This run uses the ASAP7 PDK with modified .lib files. The gates' delay, capacitance and power values were changed, so the results differ from those of the original ASAP7. The other PDK files (.lef, .gds, wire RC) are unchanged.

## src/rtl/seq_pkg.sv

```systemverilog
// Shared types and constants for the run sequencer.
package seq_pkg;

   localparam int ADDR_W = 8;

   typedef enum logic [2:0] {
      IDLE   = 3'd0,
      LOAD   = 3'd1,
      RUN    = 3'd2,
      DUMP   = 3'd3,
      FINISH = 3'd4
   } seq_state_t;

endpackage

```

## src/rtl/seq_cycle_ctr.sv

```systemverilog
// RUN-cycle counter: synchronous clear, count enable, terminal flag at TIMEOUT-1.
module seq_cycle_ctr #(
   parameter int CW      = 16,
   parameter int TIMEOUT = 4096
) (
   input  logic          clk,
   input  logic          reset,
   input  logic          clr,
   input  logic          en,
   output logic [CW-1:0] count,
   output logic          term
);

   always_ff @(posedge clk or negedge reset) begin
      if (!reset) begin
         count <= '0;
      end else if (clr) begin
         count <= '0;
      end else if (en) begin
         count <= count + 1'b1;
      end
   end

   assign term = (count == CW'(TIMEOUT - 1));

endmodule

```

## src/rtl/run_sequencer.sv

```systemverilog
// Host-side sequencer: loads a message into dat_mem, runs the core until done
// or timeout, then streams the result block back out of dat_mem.
module run_sequencer
   import seq_pkg::*;
#(
   parameter int LOAD_BASE = 0,
   parameter int LOAD_LEN  = 30,
   parameter int DUMP_BASE = 30,
   parameter int DUMP_LEN  = 30,
   parameter int TIMEOUT   = 4096,
   parameter int CW        = 16
) (
   input  logic              clk,
   input  logic              reset,
   input  logic              start,
   input  logic              in_valid,
   input  logic [7:0]        in_data,
   output logic              in_ready,
   output logic              out_valid,
   output logic [7:0]        out_data,
   input  logic              out_ready,
   output logic              core_reset,
   output logic              core_req,
   input  logic              core_done,
   output logic              mem_sel,
   output logic              mem_wr_en,
   output logic [ADDR_W-1:0] mem_addr,
   output logic [7:0]        mem_wr_dat,
   input  logic [7:0]        mem_rd_dat,
   output logic              busy,
   output logic              finished,
   output logic              timeout,
   output logic [CW-1:0]     cycles
);

   if (LOAD_LEN < 1 || LOAD_LEN > 256) begin : g_bad_load_len
      $error("run_sequencer: LOAD_LEN must be in 1..256");
   end
   if (DUMP_LEN < 1 || DUMP_LEN > 256) begin : g_bad_dump_len
      $error("run_sequencer: DUMP_LEN must be in 1..256");
   end
   if (TIMEOUT < 2) begin : g_bad_timeout
      $error("run_sequencer: TIMEOUT must be at least 2");
   end
   if (CW < 1 || CW > 62 || (64'd1 << CW) <= 64'(TIMEOUT)) begin : g_bad_cw
      $error("run_sequencer: 2**CW must exceed TIMEOUT");
   end

   localparam logic [8:0]        LOAD_LAST   = 9'(LOAD_LEN - 1);
   localparam logic [8:0]        DUMP_LAST   = 9'(DUMP_LEN - 1);
   localparam logic [ADDR_W-1:0] LOAD_BASE_A = ADDR_W'(LOAD_BASE);
   localparam logic [ADDR_W-1:0] DUMP_BASE_A = ADDR_W'(DUMP_BASE);

   seq_state_t        state, state_nxt;
   logic [8:0]        idx;
   logic              launch;
   logic              done_ok;
   logic              term;
   logic [ADDR_W-1:0] load_addr, dump_addr;

   assign launch    = start && (state == IDLE || state == FINISH);
   // The counter is cleared at launch, so a zero count marks the first RUN cycle.
   assign done_ok   = core_done && (cycles != '0);
   assign load_addr = LOAD_BASE_A + idx[ADDR_W-1:0];
   assign dump_addr = DUMP_BASE_A + idx[ADDR_W-1:0];

   seq_cycle_ctr #(
      .CW      (CW),
      .TIMEOUT (TIMEOUT)
   ) u_cycle_ctr (
      .clk   (clk),
      .reset (reset),
      .clr   (launch),
      .en    ((state == RUN) && !term),
      .count (cycles),
      .term  (term)
   );

   // NOTE: registered state uses non-blocking assignments so every flop samples
   // pre-edge values regardless of process evaluation order.
   always_ff @(posedge clk or negedge reset) begin
      if (!reset) begin
         state <= IDLE;
      end else begin
         state <= state_nxt;
      end
   end

   always_comb begin
      // NOTE: the default assignment first means every path drives state_nxt,
      // so no latch can be inferred.
      state_nxt = state;
      case (state)
         IDLE, FINISH: if (start) state_nxt = LOAD;
         LOAD:         if (in_valid && idx == LOAD_LAST) state_nxt = RUN;
         RUN: begin
            if (done_ok) begin
               state_nxt = DUMP;
            end else if (term) begin
               state_nxt = FINISH;
            end
         end
         DUMP:         if (out_ready && idx == DUMP_LAST) state_nxt = FINISH;
         default:      state_nxt = IDLE;
      endcase
   end

   always_ff @(posedge clk or negedge reset) begin
      if (!reset) begin
         idx     <= '0;
         timeout <= 1'b0;
      end else begin
         case (state)
            IDLE, FINISH: begin
               if (start) begin
                  idx     <= '0;
                  timeout <= 1'b0;
               end
            end
            LOAD: begin
               if (in_valid) idx <= (idx == LOAD_LAST) ? 9'd0 : idx + 9'd1;
            end
            RUN: begin
               if (!done_ok && term) timeout <= 1'b1;
            end
            DUMP: begin
               if (out_ready) idx <= (idx == DUMP_LAST) ? 9'd0 : idx + 9'd1;
            end
            default: idx <= '0;
         endcase
      end
   end

   assign mem_wr_dat = in_data;
   assign out_data   = mem_rd_dat;

   always_comb begin
      in_ready   = 1'b0;
      out_valid  = 1'b0;
      core_reset = 1'b1;
      core_req   = 1'b0;
      mem_sel    = 1'b1;
      mem_wr_en  = 1'b0;
      mem_addr   = load_addr;
      busy       = 1'b0;
      finished   = 1'b0;
      case (state)
         LOAD: begin
            in_ready  = 1'b1;
            mem_wr_en = in_valid;
            busy      = 1'b1;
         end
         RUN: begin
            core_reset = 1'b0;
            core_req   = 1'b1;
            mem_sel    = 1'b0;
            busy       = 1'b1;
         end
         DUMP: begin
            out_valid = 1'b1;
            mem_addr  = dump_addr;
            busy      = 1'b1;
         end
         FINISH:  finished = 1'b1;
         default: ;
      endcase
   end

endmodule

```

## config.mk

```make
export PLATFORM = asap7
export DESIGN_NAME = run_sequencer
export DESIGN_NICKNAME = d
export VERILOG_FILES = /design/src/rtl/seq_pkg.sv /design/src/rtl/seq_cycle_ctr.sv /design/src/rtl/run_sequencer.sv
export SDC_FILE = /design/constraint.sdc
export NUM_CORES = 1
export LEC_CHECK = 0
export ABC_AREA = 1
export ABC_CLOCK_PERIOD_IN_PS = 210
export BC_NLDM_LIB_FILES = /design/modified/asap7sc7p5t_AO_RVT_FF_nldm_211120.lib /design/modified/asap7sc7p5t_INVBUF_RVT_FF_nldm_220122.lib /design/modified/asap7sc7p5t_OA_RVT_FF_nldm_211120.lib /design/modified/asap7sc7p5t_SIMPLE_RVT_FF_nldm_211120.lib /design/modified/asap7sc7p5t_SEQ_RVT_FF_nldm_220123.lib
export CAP_MARGIN = 30
export CORE_UTILIZATION = 50
export CORNER = BC
export DETAILED_ROUTE_END_ITERATION = 12
export DONT_BUFFER_PORTS = 1
export MAX_ROUTING_LAYER = M5
export PLACE_DENSITY = 0.71
export REMOVE_ABC_BUFFERS = 1
export SYNTH_ARGS = -nofsm -noshare
export SYNTH_HDL_FRONTEND = slang
export SYNTH_SLANG_ARGS = --single-unit
```

## constraint.sdc

```tcl
# times in ps, capacitances in fF
create_clock -name clk -period 210 [get_ports clk]
set_clock_uncertainty 15 [all_clocks]
set_input_delay 21 -clock clk [delete_from_list [all_inputs] [get_ports clk]]
set_output_delay 21 -clock clk [all_outputs]
set_load 1 [all_outputs]
```

## asap7_excerpts/config.mk

```make
# From asap7/config.mk (excerpt)
# A value set with ?= is a default, which the design's own settings replace.
export DONT_USE_CELLS          = *x1p*_ASAP7* *xp*_ASAP7*
export DONT_USE_CELLS          += SDF* ICG*
export PLACE_DENSITY ?= 0.60
export MIN_ROUTING_LAYER       ?= M2
export MIN_CLK_ROUTING_LAYER   ?= M4
export MAX_ROUTING_LAYER       ?= M7
```

## asap7_excerpts/tech.lef

```lef
# From asap7/lef/asap7_tech_1x_201209.lef (excerpt)
LAYER M2
  TYPE ROUTING ;
  DIRECTION HORIZONTAL ;
  WIDTH 0.018 ;
  PITCH 0.045 0.036 ;
END M2
LAYER M3
  TYPE ROUTING ;
  DIRECTION VERTICAL ;
  PITCH 0.036 ;
  WIDTH 0.018 ;
END M3
LAYER M4
  TYPE ROUTING ;
  DIRECTION HORIZONTAL ;
  PITCH 0.048 ;
  WIDTH 0.024 ;
END M4
LAYER M5
  TYPE ROUTING ;
  DIRECTION VERTICAL ;
  PITCH 0.048 ;
  WIDTH 0.024 ;
END M5
LAYER M6
  TYPE ROUTING ;
  DIRECTION HORIZONTAL ;
  PITCH 0.064 ;
  WIDTH 0.032 ;
END M6
LAYER M7
  TYPE ROUTING ;
  DIRECTION VERTICAL ;
  PITCH 0.064 ;
  WIDTH 0.032 ;
  TYPE ROUTING ;
  DIRECTION VERTICAL ;
END M7
# From asap7/lef/asap7sc7p5t_28_R_1x_220121a.lef (excerpt)
SITE asap7sc7p5t
  CLASS CORE ;
  SIZE 0.054 BY 0.270 ;
END asap7sc7p5t
```

## asap7_excerpts/setRC.tcl

```tcl
# From asap7/setRC.tcl (excerpt)
# Resistance in kohm and capacitance in fF, per um of wire. Final timing uses extracted values instead.
set_layer_rc -layer M2 -resistance 4.62311E-02 -capacitance 1.84542E-01
set_layer_rc -layer M3 -resistance 3.63251E-02 -capacitance 1.53955E-01
set_layer_rc -layer M4 -resistance 2.03083E-02 -capacitance 1.89434E-01
set_layer_rc -layer M5 -resistance 1.93005E-02 -capacitance 1.71593E-01
set_layer_rc -layer M6 -resistance 1.18619E-02 -capacitance 1.76146E-01
set_layer_rc -layer M7 -resistance 1.25311E-02 -capacitance 1.47030E-01
set_wire_rc -signal -resistance 3.23151E-02 -capacitance 1.73323E-01
set_wire_rc -clock -resistance 5.13971E-02 -capacitance 1.44549E-01
```

## asap7_excerpts/modified/cells.lib

```liberty
/* Modified .lib (not the original ASAP7 values) */
/* An excerpt, not the whole library; the values are the modified ones that the flow read. Cells:
   for some kinds of gate, the type with the most total area after synthesis of run 1. Some cells of
   the worst setup path after synthesis of run 1 are included. Some of that path's arcs have their
   delay table, with only the index points near the path's slews and loads. Of an arc's conditions,
   only those that set its delay on the path are kept. Further tables are examples, with their first
   few index points only. All files have the units and conditions of the first. Everything else is
   left out. */
/* /design/modified/asap7sc7p5t_AO_RVT_FF_nldm_211120.lib (modified) */
library (asap7sc7p5t_AO_RVT_FF_nldm_211120) {
  delay_model : table_lookup;
  capacitive_load_unit (1,ff);
  leakage_power_unit : "1pW";
  time_unit : "1ps";
  voltage_unit : "1V";
  nom_voltage : 0.77;
  lu_table_template (delay_template_7x7_x1) {
    variable_1 : input_net_transition;
    variable_2 : total_output_net_capacitance;
  }
  cell (AOI21x1_ASAP7_75t_R) {
    area : 0.11664;
    leakage_power () {
      value : 117.957;
    }
    pin (Y) {
      direction : output;
      function : "(!A1 * !B) + (!A2 * !B)";
      timing () {
        related_pin : "A2";
        timing_sense : negative_unate;
        timing_type : combinational;
        cell_rise (delay_template_7x7_x1) {
          index_1 ("20, 40");
          index_2 ("1.44, 2.88");
          values ( \
            "8.93557, 11.734", \
            "11.08, 14.3363" \
          );
        }
      }
    }
    pin (A1) {
      direction : input;
      capacitance : 1.21499;
    }
    pin (A2) {
      direction : input;
      capacitance : 1.06797;
    }
    pin (B) {
      direction : input;
      capacitance : 1.21679;
    }
  }
}
/* /design/modified/asap7sc7p5t_INVBUF_RVT_FF_nldm_220122.lib (modified) */
library (asap7sc7p5t_INVBUF_RVT_FF_nldm_211120) {
  lu_table_template (delay_template_7x7_x1) {
    variable_1 : input_net_transition;
    variable_2 : total_output_net_capacitance;
  }
  cell (BUFx2_ASAP7_75t_R) {
    area : 0.0729;
    leakage_power () {
      value : 143.515;
    }
    pin (Y) {
      direction : output;
      function : "A";
    }
    pin (A) {
      direction : input;
      capacitance : 0.709762;
    }
  }
  cell (BUFx3_ASAP7_75t_R) {
    area : 0.08748;
    pin (Y) {
      direction : output;
      function : "A";
      timing () {
        related_pin : "A";
        timing_sense : positive_unate;
        timing_type : combinational;
        cell_rise (delay_template_7x7_x1) {
          index_1 ("5, 10");
          index_2 ("5.76, 11.52, 23.04");
          values ( \
            "14.2283, 18.9052, 27.9539", \
            "15.5447, 20.2149, 29.2648" \
          );
        }
      }
    }
    pin (A) {
      direction : input;
      capacitance : 0.853021;
    }
  }
  cell (INVx1_ASAP7_75t_R) {
    area : 0.04374;
    leakage_power () {
      value : 30.6592;
    }
    pin (Y) {
      direction : output;
      function : "!A";
    }
    pin (A) {
      direction : input;
      capacitance : 0.929854;
    }
  }
  cell (INVx2_ASAP7_75t_R) {
    area : 0.05832;
    pin (Y) {
      direction : output;
      function : "!A";
      timing () {
        related_pin : "A";
        timing_sense : negative_unate;
        timing_type : combinational;
        cell_rise (delay_template_7x7_x1) {
          index_1 ("20, 40");
          index_2 ("1.44, 2.88, 5.76, 11.52");
          values ( \
            "7.18529, 9.79872, 13.7798, 20.4179", \
            "9.55086, 13.0075, 18.4093, 26.3988" \
          );
        }
      }
    }
    pin (A) {
      direction : input;
      capacitance : 1.79581;
    }
  }
}
/* /design/modified/asap7sc7p5t_OA_RVT_FF_nldm_211120.lib (modified) */
library (asap7sc7p5t_OA_RVT_FF_nldm_211120) {
  lu_table_template (delay_template_7x7_x1) {
    variable_1 : input_net_transition;
    variable_2 : total_output_net_capacitance;
  }
  cell (OAI21x1_ASAP7_75t_R) {
    area : 0.11664;
    leakage_power () {
      value : 180.402;
    }
    pin (Y) {
      direction : output;
      function : "(!A1 * !A2) + (!B)";
      timing () {
        related_pin : "A1";
        timing_sense : negative_unate;
        timing_type : combinational;
        cell_rise (delay_template_7x7_x1) {
          index_1 ("5, 10");
          index_2 ("0.72, 1.44, 2.88");
          values ( \
            "6.40424, 8.01363, 11.1275", \
            "7.6688, 9.25294, 12.3763" \
          );
        }
      }
    }
    pin (A1) {
      direction : input;
      capacitance : 1.40031;
    }
    pin (A2) {
      direction : input;
      capacitance : 1.21918;
    }
    pin (B) {
      direction : input;
      capacitance : 1.55815;
    }
  }
}
/* /design/modified/asap7sc7p5t_SIMPLE_RVT_FF_nldm_211120.lib (modified) */
library (asap7sc7p5t_SIMPLE_RVT_FF_nldm_250407) {
  lu_table_template (delay_template_7x7) {
    variable_1 : input_net_transition;
    variable_2 : total_output_net_capacitance;
  }
  power_lut_template (power_template_7x7) {
    variable_1 : input_transition_time;
    variable_2 : total_output_net_capacitance;
  }
  cell (AND3x1_ASAP7_75t_R) {
    area : 0.08748;
    cell_leakage_power : 115.423;
    leakage_power () {
      value : 115.423;
    }
    pin (Y) {
      direction : output;
      function : "(A * B * C)";
      timing () {
        related_pin : "A";
        timing_sense : positive_unate;
        timing_type : combinational;
        cell_rise (delay_template_7x7) {
          index_1 ("5, 10, 20, 40");
          index_2 ("0.72, 1.44, 2.88");
          values ( \
            "10.4224, 12.1163, 15.0087", \
            "11.2533, 12.9377, 15.8257", \
            "12.9003, 14.5936, 17.4907", \
            "15.1189, 16.8291, 19.8009" \
          );
        }
      }
      internal_power () {
        related_pin : "C";
        rise_power (power_template_7x7) {
          index_1 ("5, 10");
          index_2 ("0.72, 1.44");
          values ( \
            "0.52146, 0.535621", \
            "0.506084, 0.520092" \
          );
        }
      }
    }
    pin (A) {
      direction : input;
      capacitance : 0.810119;
    }
    pin (B) {
      direction : input;
      capacitance : 0.759434;
    }
    pin (C) {
      direction : input;
      capacitance : 0.800317;
    }
  }
  cell (NAND2x1_ASAP7_75t_R) {
    area : 0.08748;
    cell_leakage_power : 92.739;
    leakage_power () {
      value : 92.739;
    }
    pin (Y) {
      direction : output;
      function : "(!A) + (!B)";
      timing () {
        related_pin : "B";
        timing_sense : negative_unate;
        timing_type : combinational;
        cell_fall (delay_template_7x7) {
          index_1 ("5, 10, 20");
          index_2 ("0.72, 1.44, 2.88");
          values ( \
            "4.92723, 6.41135, 9.27979", \
            "6.02816, 7.80544, 10.7344", \
            "7.30068, 9.65991, 13.4091" \
          );
        }
      }
    }
    pin (A) {
      direction : input;
      capacitance : 1.01424;
    }
    pin (B) {
      direction : input;
      capacitance : 1.01572;
    }
  }
  cell (NOR2x1_ASAP7_75t_R) {
    area : 0.08748;
    cell_leakage_power : 55.0475;
    leakage_power () {
      value : 55.0475;
    }
    pin (Y) {
      direction : output;
      function : "(!A * !B)";
      timing () {
        related_pin : "B";
        timing_sense : negative_unate;
        timing_type : combinational;
        cell_rise (delay_template_7x7) {
          index_1 ("5, 10");
          index_2 ("0.72, 1.44, 2.88");
          values ( \
            "4.36032, 5.79283, 8.55567", \
            "5.36605, 6.88397, 9.66936" \
          );
        }
      }
      internal_power () {
        related_pin : "B";
        rise_power (power_template_7x7) {
          index_1 ("5, 10");
          index_2 ("0.72, 1.44, 2.88");
          values ( \
            "0.641055, 0.65587, 0.667785", \
            "0.624583, 0.636869, 0.65306" \
          );
        }
      }
    }
    pin (A) {
      direction : input;
      capacitance : 1.04586;
    }
    pin (B) {
      direction : input;
      capacitance : 1.06002;
    }
  }
  cell (OR4x1_ASAP7_75t_R) {
    area : 0.10206;
    cell_leakage_power : 99.0206;
    leakage_power () {
      value : 99.0206;
    }
    pin (Y) {
      direction : output;
      function : "(A) + (B) + (C) + (D)";
      timing () {
        related_pin : "A";
        timing_sense : positive_unate;
        timing_type : combinational;
        cell_rise (delay_template_7x7) {
          index_1 ("5, 10, 20");
          index_2 ("0.72, 1.44, 2.88");
          values ( \
            "5.94077, 7.16738, 9.46779", \
            "6.7896, 8.01769, 10.3248", \
            "7.95969, 9.21226, 11.539" \
          );
        }
      }
    }
    pin (A) {
      direction : input;
      capacitance : 0.755469;
    }
    pin (B) {
      direction : input;
      capacitance : 0.705692;
    }
    pin (C) {
      direction : input;
      capacitance : 0.704184;
    }
    pin (D) {
      direction : input;
      capacitance : 0.725009;
    }
  }
  cell (TIEHIx1_ASAP7_75t_R) {
    area : 0.04374;
    cell_leakage_power : 1.61726;
    leakage_power () {
      value : 1.61726;
    }
    pin (H) {
      direction : output;
      function : "1";
    }
  }
  cell (XOR2x2_ASAP7_75t_R) {
    area : 0.16038;
    cell_leakage_power : 266.547;
    leakage_power () {
      value : 266.547;
    }
    pin (Y) {
      direction : output;
      function : "(A * !B) + (!A * B)";
      timing () {
        related_pin : "A";
        timing_sense : positive_unate;
        timing_type : combinational;
        when : "!B";
        cell_fall (delay_template_7x7) {
          index_1 ("10, 20");
          index_2 ("1.44, 2.88");
          values ( \
            "10.548, 11.8872", \
            "12.2048, 13.5369" \
          );
        }
      }
    }
    pin (A) {
      direction : input;
      capacitance : 1.07549;
    }
    pin (B) {
      direction : input;
      capacitance : 1.16828;
    }
  }
}
/* /design/modified/asap7sc7p5t_SEQ_RVT_FF_nldm_220123.lib (modified) */
library (asap7sc7p5t_SEQ_RVT_FF_nldm_220123) {
  lu_table_template (delay_template_7x7) {
    variable_1 : input_net_transition;
    variable_2 : total_output_net_capacitance;
  }
  power_lut_template (passive_power_template_7x1) {
    variable_1 : input_transition_time;
  }
  cell (DFFASRHQNx1_ASAP7_75t_R) {
    area : 0.37908;
    leakage_power () {
      value : 394.689;
    }
    pin (QN) {
      direction : output;
      function : "IQN";
      timing () {
        related_pin : "CLK";
        timing_sense : non_unate;
        timing_type : rising_edge;
        cell_fall (delay_template_7x7) {
          index_1 ("5, 10, 20");
          index_2 ("2.88, 5.76");
          values ( \
            "45.8215, 55.2621", \
            "47.3286, 56.7664", \
            "50.0771, 59.5154" \
          );
        }
      }
    }
    pin (CLK) {
      direction : input;
      capacitance : 0.548436;
      internal_power () {
        when : "(!D * !RESETN * !SETN * !QN)";
        rise_power (passive_power_template_7x1) {
          index_1 ("5, 10, 20");
          values ( \
            "0.41478, 0.408778, 0.402965" \
          );
        }
      }
    }
    pin (D) {
      direction : input;
      capacitance : 0.679538;
    }
    pin (RESETN) {
      direction : input;
      capacitance : 0.875171;
    }
    pin (SETN) {
      direction : input;
      capacitance : 1.26926;
    }
    ff (IQN,IQNN) {
      clear : "!SETN";
      clocked_on : "CLK";
      next_state : "!D";
      preset : "!RESETN";
    }
  }
}
```

Results with the modified .lib:
# --- After elaboration in Yosys (flattened, before gate mapping) ---
# Cells that the tools add are included.
totals:
  word_cells: 63
  reg_bits: 29
  out_inout_bits: 49
  inputBits: 22
classes:
  bitwise: 1
  eq_ne: 13
  addsub: 3
  n_reduce_logical: 18
  mux: 24
op_table:
  columns: ["cell", "n"]
  rows:
  - ["2-to-1 mux 9 bit", 4]
  - ["one-hot mux 9 bit (4 select lines)", 1]
  - ["2-to-1 mux 16 bit", 2]
  - ["adder 16 x 1 -> 16 bit (second input constant)", 1]
  - ["equality test 16 x 12 -> 1 bit (second input constant)", 1]
  - ["nonzero test 16 bit", 1]
  - ["2-to-1 mux 3 bit", 5]
  - ["one-hot mux 3 bit (4 select lines)", 1]
  - ["inequality test 2 bit (second input constant)", 5]
  - ["adder 9 x 1 -> 9 bit (second input constant)", 1]
  - ["equality test 9 x 5 -> 1 bit (second input constant)", 1]
  - ["2-to-1 mux 1 bit", 9]
  - ["adder 5 x 8 -> 8 bit (first input constant)", 1]
  - ["2-to-1 mux 8 bit", 1]
  - ["AND reduction 4 bit", 2]
  - ["equality test 3 x 2 -> 1 bit (second input constant)", 2]
  - ["logical AND 1 bit", 6]
  - ["nonzero test 2 bit", 2]
  - ["equality test 3 x 1 -> 1 bit (second input constant)", 1]
  - ["equality test 3 bit (second input constant)", 1]
  - ["zero test 3 bit", 1]
  - ["inequality test 3 bit (second input constant)", 1]
  - ["AND reduction 3 bit", 1]
  - ["OR reduction 3 bit", 1]
  - ["6 further kinds", 7]

# --- Longest topological paths before layout ---
# Gate-level depths: netlist of run 1.
logic_depth:
  word_depth: 6
  depth_mapped: 10

# --- Modules after synthesis ---
# Synthesis of run 1 repeated with hierarchy kept, for this count alone.
hier_totals:
  cells_unflattened: 269
  hier_area_um2: 33.957
by_module_without_submodules:
  columns: ["mod", "cells_each", "n_inst", "area_per_inst_um2", "seq_area_each_um2"]
  rows:
  - ["run_sequencer", 158, 1, 19.071, 4.928]
  - ["seq_cycle_ctr", 111, 1, 14.886, 6.065]

# --- Worst setup path after synthesis of run 1 ---
# Ideal clock, no wire load.
synth_timing:
  path_kind: "register to register"
  start: "reg state[2]"
  end: "reg idx[3]"
  n_path_buf: 1
  setup_time_ps: 14.4
  t_arrival_ps: 152.1
  setup_slack_ps: 28.5
  stages_incl_launch_ff: 9
  period_less_slack_ps: 181.5
  cell_sequence: "DFFASRHQNx1 -> INVx2 -> NOR3x1 -> AOI21x1 -> AND3x1 -> BUFx3 -> NAND2x1 -> XOR2x2 -> NOR2x1"
synth_between:
  elab_chain_len: 4
  word_cells_on_any_way: 12
  cone_classes: "eq/ne: 7; mux: 1; bitwise: 1; reduce/logical: 3"
synth_rtl:
  columns: ["item", "line", "source"]
  rows:
  - ["start: declaration", "run_sequencer.sv:54", "seq_state_t state, state_nxt;"]
  - ["start signal: assignment", "run_sequencer.sv:85", "state <= state_nxt;"]
  - ["equality test 3 bit or zero test 3 bit (tied branches)", "run_sequencer.sv:113", "case (state)"]
  - ["OR reduction 2 bit", "run_sequencer.sv:113", null]
  - ["inequality test 2 bit (no line)", null, null]
  - ["AND reduction 4 bit (no line)", null, null]
  - ["end signal: assignment", "run_sequencer.sv:121", "if (in_valid) idx <= (idx == LOAD_LAST) ? 9'd0 : idx + 9'd1;"]
  - ["end signal: assignment", "run_sequencer.sv:127", "if (out_ready) idx <= (idx == DUMP_LAST) ? 9'd0 : idx + 9'd1;"]
  - ["end: declaration", "run_sequencer.sv:55", "logic [8:0] idx;"]
# Parallel ways exist; a longest one is shown, timed or not.
# A chain may end at the register's enable or synchronous reset.

# --- Final worst setup path of run 1 ---
layout_timing:
  start: "reg state[1]"
  end: "reg state[2]"
layout_between:
  elab_chain_len: 4
  word_cells_on_any_way: 12
  cone_classes: "eq/ne: 8; mux: 1; reduce/logical: 3"
layout_rtl:
  columns: ["item", "line", "source"]
  rows:
  - ["equality test 3 bit or zero test 3 bit (tied branches)", "run_sequencer.sv:93", "case (state)"]
  - ["OR reduction 2 bit", "run_sequencer.sv:93", null]
  - ["inequality test 2 bit (no line)", null, null]
  - ["AND reduction 4 bit (no line)", null, null]
# Parallel ways exist; a longest one is shown, timed or not.

# --- Cells and area after synthesis of run 1, for the excerpt's cell types ---
synth_cells_by_type:
  columns: ["cell", "n", "area_um2"]
  rows:
  - ["DFFASRHQNx1", 29, 10.993]
  - ["NOR2x1", 27, 2.362]
  - ["AND3x1", 26, 2.274]
  - ["XOR2x2", 13, 2.085]
  - ["AOI21x1", 17, 1.983]
  - ["NAND2x1", 18, 1.575]
  - ["INVx1", 32, 1.400]
  - ["BUFx2", 19, 1.385]
  - ["OR4x1", 2, 0.204]
  - ["BUFx3", 2, 0.175]
  - ["INVx2", 3, 0.175]
  - ["OAI21x1", 1, 0.117]
  - ["TIEHIx1", 1, 0.044]
  - ["other types (17)", 58, 6.590]
  - ["all cells", 248, 31.362]

# --- Cell delays on the worst setup path before layout of run 1 ---
# Ideal clock, no wire load.
synth_path_start:
  path_kind: "register to register"
  launch_clock_arrival_ps: 0.0
synth_arcs:
  columns: ["cell", "arc", "edge_in_out", "input_slew_ps", "fanout", "load_fF", "arc_delay_ps", "t_out_ps"]
  rows:
  - ["DFFASRHQNx1", "CLK->QN", "rise->fall", 0.0, 5, 5.60, 53.2, 53.2]
  - ["INVx2", "A->Y", "fall->rise", 38.9, 5, 5.47, 17.6, 70.8]
  - ["NOR3x1", "A->Y", "rise->fall", 21.8, 6, 5.82, 17.7, 88.5]
  - ["AOI21x1", "A2->Y", "fall->rise", 27.2, 3, 2.63, 12.2, 100.7]
  - ["AND3x1", "A->Y", "rise->rise", 16.3, 1, 0.85, 12.6, 113.3]
  - ["BUFx3", "A->Y", "rise->rise", 6.5, 8, 8.15, 16.6, 129.8]
  - ["NAND2x1", "B->Y", "rise->fall", 17.0, 1, 1.08, 8.0, 137.8]
  - ["XOR2x2", "A->Y", "fall->fall", 10.2, 1, 1.06, 10.2, 148.1]
  - ["NOR2x1", "B->Y", "fall->rise", 4.0, 1, 0.68, 4.1, 152.1]
synth_path_end:
  t_arrival_ps: 152.1
  t_required_ps: 180.6
  setup_slack_ps: 28.5

Results with the modified .lib:
==> results by group, run 1 <==
Finish
  – Most frequent cells in the layout: INVx1 (32), DFFASRHQNx1 (29), TIEHIx1 (29)
  – Commonest non-fill, non-tap cell in the layout: INVx1
  – Non-filler cells, final: around 340
  – Share of cells above drive strength 1: about a quarter
  – Multi-input logic area: around 16 µm²
  – Final instance area: 34.5 µm²
  – Layout fillers: 342
  – Nets: 302
  – Seq. cell area: between 10 and 15 µm²
  – Synth-to-Final Area Change: 9.90%
  – Fin util: roughly 56%
  – Ant. Diodes: 0

Synth
  – Xor and xnor area share after synthesis: under 10%
  – Simple-gate share of the synthesized area: ~29%
  – Mean Syn Cell Area: approximately 0.13 µm²
  – Main combinational cell family by area after synthesis: simple AND/OR/NAND/NOR gates
  – Register bit total from synthesis: 29
  – Distinct cells, synth: 30
  – YS warnings: 1
  – Cells after Synth: approximately 250
  – Compound-cell area share of the yosys netlist: between 10% and 20%
  – Adder-Cell Fraction of Synth Area: 0%
  – Seq/Total Area, Yosys: 35.1%
  – Mapped cell area: between 30 and 40 µm²

Setup path
  – Worst Reg-to-Reg Cells: 10
  – Critical path fanouts, max: 6
  – R2r startpoint: state[1]
  – Crit path DAT: about 210 ps
  – Crit end category: flip-flop
  – Critical Path Source Type: flip-flop
  – R2R Setup Slk: 7 ps
  – Critical setup path kind: flip-flop to flip-flop
  – Reg-to-Reg End: state[2]
  – Req. time, crit path: ~210 ps

Die
  – # rows: 29
  – Core region area: roughly 62 µm²
  – Starting Density: slightly above 50%
  – DIE HEIGHT: roughly 9.9 µm
  – Die Area: 98.4 µm²
  – IO Pins: 71
  – Chip width: approximately 9.9 µm

Global routing
  – Gr usage total: between 10 and 15%
  – Largest net degree at the start of global routing: 30
  – Vias in the first global route: ~2000
  – Global-route wire length before repair: about 950 µm
  – GR Overflow Total: 0

Routing
  – M4 wire len: 74 µm
  – Post-DRT Antenna Nets: 0
  – Detailed-routing wirelength on M2: 197 µm
  – Iter 0 DRT Violations: 35
  – Pre-antenna DRT Iters: 3
  – Routed vias: ~2100
  – Total wire length: approximately 610 µm
  – Mean routed wirelength per cell: ~1.8 µm
  – M3 routed WL: 300 µm
  – Vias per Instance: around 6.2
  – DRC: 0

Clock tree
  – CTS Buf Count: 5
  – CTS H-tree depth: 2
  – Clk sinks: 29
  – Worst-Skew Late Latency: approximately 33 ps
  – TritonCTS clock tree: built
  – Maximum buffer depth of the clock tree: 2
  – Worst-path clk slew: around 18 ps
  – Root Buffer: BUFx2

Place
  – Dpl cells: 318
  – Final Wtd Congestion: a little under 0.6
  – DP Worst Slack: 19.1 ps
  – Port Buffers: 0
  – Placed Area: 32.8 µm²
  – Hpwl dp: between 400 and 500 µm

Timing
  – FMAX: just under 5 GHz
  – Final setup margin: around 6.6 ps
  – # setup viols final: 0
  – Max Slew Vio Count: 0
  – Final hold vios: 0
  – Tmin final: just over 200 ps
  – Fin crit share: between 90% and 100%
  – Slew @ Worst Pin: approximately 100 ps
  – TNS Setup: 0 ps
  – Slew HR: a little over two thirds
  – Unrepaired setup endpoints after global routing: no

Power and ir drop
  – Worst VDD drop: 6.70 mV
  – PwrDens: 32100 nW/µm²
  – P_leak: approximately 28 nW

Flow run
  – Maxcap violations: 0

Hold path
  – HP Class: primary input to async pin

Status
  – Status: finished clean
[metal layers]
metal	share of wire, %	GRT usage [%]
M7	0	-
M6	0	-
M5	5.6	3.11
M4	12	5.00
M3	50	16.0
M2	33	13.8
[how the worst max path moves through the flow]
stage	end	start	slack, ps	cells after the start
2_1_floorplan	state[0]	state[1]	-2	8
3_3_place_gp	u_cycle_ctr.count[12]	state[1]	23	8
3_5_place_dp	u_cycle_ctr.count[12]	state[1]	19	8
4_1_cts	mem_addr[6]	state[1]	0.3	6
5_1_grt	mem_addr[6]	state[2]	0.7	7
6_report	state[2]	state[1]	7	10
[flip-flops by register name, summed over array words and instances (netlist names)]
register and count:
idx 9, u_cycle_ctr.count 16, state 3, timeout 1
[kinds of logic after synthesis]
family,after synthesis
AND/OR/NAND/NOR,98
XOR/XNOR,14
buffers and inverters,62
flip-flops,29
AO/OA/AOI/OAI,44
other,1
[power by group]
part           leakage, nW  total (W)  internal [W]  switching, W
Sequential            6.21   0.000277      0.000236     0.0000404
Combinational         21.1   0.000683      0.000322      0.000362
Clock                0.682   0.000147     0.0000731     0.0000735
Total                 27.9    0.00111      0.000631      0.000475
[area by class of cell]
class / count / area share, %
Multi-Input combinational cell: 156 / 47.5
Tap cell: 58 / 4.91
Timing Repair Buffer: 22 / 5.25
Clock buffer: 7 / 1.78
Sequential cell: 29 / 31.9
Inverter: 37 / 5.03
Tie cell: 29 / 3.68
[per-stage QoR]
step | hold slack (ps) | total power [W]
4_1_cts | 2.09 | 0.00109
3_3_place_gp | -9.84 | 0.000911
2_1_floorplan | -10.6 | 0.000818
6_report | 1.09 | 0.00111
5_1_grt | 1.83 | 0.00114
3_5_place_dp | -9.98 | 0.000915
[what timing repair did]
item,in CTS,in global routing
hold buffers,8,0
endpoints found under the hold margin,50,0
setup endpoints to repair,3,2
gates resized for setup,0,0
setup buffers,2,3
[critical path: stages, from the launching register on]
cell and delay, ps:
DFFASRHQNx1 57, BUFx3 20, INVx3 7, AND3x4 17, INVx4 7, AOI21x1 17, INVx2 10, OAI21x1 14
NOR2x1 8, NOR2x1 5, BUFx2 11
[cells in the mapped netlist]
| cell type | n | share of area (%) |
|---|---|---|
| AND2x2 | 14 | 3.9 |
| AOI21x1 | 17 | 6.3 |
| OR2x2 | 2 | 0.56 |
| AO21x1 | 16 | 4.5 |
| BUFx4f | 1 | 0.37 |
| AOI211x1 | 4 | 2.2 |
| AO22x1 | 3 | 1.3 |
| NOR2x1 | 27 | 7.5 |
| BUFx6f | 2 | 0.93 |
| DFFASRHQNx1 | 29 | 35 |
| AOI221x1 | 2 | 1.3 |
| TIEHIx1 | 1 | 0.14 |
| NAND2x1 | 18 | 5.0 |
| OA21x2 | 1 | 0.33 |
| INVx2 | 3 | 0.56 |
| XOR2x2 | 13 | 6.6 |
| NOR3x1 | 2 | 1.0 |
| INVx4 | 1 | 0.28 |
| INVx3 | 1 | 0.23 |
| OR4x1 | 2 | 0.65 |
| XNOR2x2 | 1 | 0.51 |
| AND4x1 | 5 | 1.6 |
| AND3x1 | 26 | 7.3 |
| OAI21x1 | 1 | 0.37 |
| BUFx2 | 19 | 4.4 |
| BUFx12f | 1 | 0.84 |
| BUFx3 | 2 | 0.56 |
| INVx1 | 32 | 4.5 |
| AND3x4 | 1 | 0.65 |
| NAND3x1 | 1 | 0.51 |
Note: power is estimated with default switching activity, not from simulation.
==> run 2, diff against run 1 <==
==> constraint.sdc (replaced) <==
# times in ps, capacitances in fF
create_clock -name clk -period 210 [get_ports clk]
set_clock_uncertainty 15 [all_clocks]
set_input_delay 21 -clock clk [delete_from_list [all_inputs] [get_ports clk]]
set_output_delay 21 -clock clk [all_outputs]
set_load 2 [all_outputs]
Results with the modified .lib:
==> run 2 against run 1 <==
Effect of this change: combinational power up 3%; first-iteration DRC count down 43%; cell count up 0.30%; clock power grew 42%; count of clock-buffer cells in the layout did not move; via count increased by 1.1%; hold slack worse by 0.25 ps; utilization is 0.45 points higher; sequential share of layout area is 0.25 points lower; register-to-register slack better by 9.5 ps; design area grew 0.80%.
==> results by group, run 2 (same netlist as run 1, synthesis figures left out) <==
Status
  – Status: finished clean

Timing
  – Tmin final: roughly 200 ps
  – TNS Setup: 0 ps
  – # setup viols final: 0
  – Max Slew Vio Count: 0
  – FMAX: about 4.9 GHz
  – Final hold vios: 0
  – Slew HR: just over 70%
  – Unrepaired setup endpoints after global routing: no
  – Final setup margin: around 7.3 ps
  – Fin crit share: 96.5%
  – Slew @ Worst Pin: 91.7 ps

Setup path
  – Crit path DAT: around 170 ps
  – R2r startpoint: state[1]
  – Critical path fanouts, max: 5
  – Req. time, crit path: around 170 ps
  – Crit end category: output port
  – Reg-to-Reg End: state[2]
  – Critical setup path kind: flip-flop to output port
  – Worst Reg-to-Reg Cells: 10
  – R2R Setup Slk: around 16 ps
  – Critical Path Source Type: flip-flop

Clock tree
  – Clk sinks: 29
  – Root Buffer: BUFx2
  – CTS H-tree depth: 2
  – Resized Gates After CTS: 0
  – Maximum buffer depth of the clock tree: 2
  – Worst-Skew Late Latency: 35 ps
  – CTS Buf Count: 5
  – TritonCTS clock tree: built
  – Worst-path clk slew: between 20 and 25 ps

Finish
  – Layout fillers: about 350
  – Reg with most FFs: u_cycle_ctr.count
  – Top Registers: u_cycle_ctr.count: 16 flops, idx: 9 flops, state: 3 flops
  – Share of cells above drive strength 1: roughly a quarter
  – Multi-input logic area: between 15 and 20 µm²
  – Synth-to-Final Area Change: 10.8%
  – Seq. cell area: ~11 µm²
  – Nets: roughly 300
  – Most frequent cells in the layout: INVx1 (32), DFFASRHQNx1 (29), TIEHIx1 (29)
  – Commonest non-fill, non-tap cell in the layout: INVx1
  – Fin util: 56.3%
  – Ant. Diodes: 0
  – Final instance area: between 30 and 40 µm²
  – Max reg flops: 16

Routing
  – Routed vias: 2115
  – M3 routed WL: between 200 and 300 µm
  – Post-DRT Antenna Nets: 0
  – Vias per Instance: just over 6
  – M4 wire len: 79 µm
  – Detailed-routing wirelength on M2: between 150 and 200 µm
  – Mean routed wirelength per cell: roughly 1.7 µm
  – Total wire length: 589 µm
  – Pre-antenna DRT Iters: 2
  – Iter 0 DRT Violations: 20
  – DRC: 0

Die
  – Starting Density: between 50% and 60%
  – DIE HEIGHT: just under 10 µm
  – Chip width: 9.92 µm
  – IO Pins: 71
  – # rows: 29
  – Core region area: about 62 µm²
  – Die Area: a little under 100 µm²

Global routing
  – Gr usage total: between 10% and 20%
  – Global-route wire length before repair: 963 µm
  – Largest net degree at the start of global routing: 30
  – GR Overflow Total: 0
  – Vias in the first global route: between 2000 and 2500

Place
  – DP Worst Slack: approximately 17 ps
  – Final Wtd Congestion: ~0.58
  – Hpwl dp: between 400 and 500 µm
  – Port Buffers: 0
  – Placed Area: between 30 and 40 µm²

Flow run
  – Maxcap violations: 0

Power and ir drop
  – P_leak: 28.4 nW
  – Worst VDD drop: between 6 and 7 mV
  – PwrDens: between 30000 and 40000 nW/µm²

Hold path
  – WHS Path Cells: 5
  – Worst Hold End: idx[8]
  – HP Start: out_ready
  – HP Class: primary input to flip-flop
run 2: metrics by stage:
step	std cells	power (W)	hold slack, ps
detailed placement	318	0.000934	-10.0
global route	339	0.00122	0.754
finish	339	0.00118	0.845
global placement	318	0.000933	-9.96
CTS	338	0.00119	0.243
floorplan	251	0.000839	-10.6
run 2: worst max-delay path, cell delays in order, from the launching register on:
cell and delay (ps):
DFFASRHQNx1 50, INVx2 9, NOR3x1 9, BUFx3 17
INVx1 8, AOI21x1 11, AND3x1 14, XOR2x2 13
run 2: area by class of cell:
cell class / instances / area share, %
inverters: 37 / 4.99
clock buffers: 7 / 2.39
repair buffers: 22 / 5.16
flip-flops and latches: 29 / 31.6
clock inverters: 1 / 0.210
multi-input cells: 156 / 47.1
well taps: 58 / 4.87
tie cells: 29 / 3.65
run 2: routing by layer:
layer | GRT usage (%) | up-vias | share of wire (%)
M5 | 3.06 | 0 | 5.9
M4 | 4.67 | 61 | 13
M7 | - | - | 0
M3 | 15.4 | 113 | 48
M2 | 14.8 | 1127 | 33
M1 | - | 814 | -
M6 | - | 0 | 0
run 2: worst max path at each step:
stage,slack (ps),startpoint,depth (start not counted),end
after detailed placement,17,state[1],8,u_cycle_ctr.count[12]
final,7,state[2],7,mem_addr[7]
after global routing,0.6,state[2],7,mem_addr[7]
after floorplan,-5,state[1],8,state[0]
after global placement,20,state[1],8,u_cycle_ctr.count[12]
after CTS,6,state[2],7,mem_addr[7]
run 2: repair_timing:
| action | CTS | global route |
|---|---|---|
| setup buffers | 4 | 0 |
| hold buffers | 8 | 1 |
| hold endpoints to repair | 51 | 1 |
| endpoints found under the setup margin | 3 | 0 |
run 2: where the power goes:
group	internal, W	switching (W)
Sequential	0.000236	0.0000372
Clock	0.000122	0.0000866
Combinational	0.000317	0.000384
Total	0.000675	0.000508
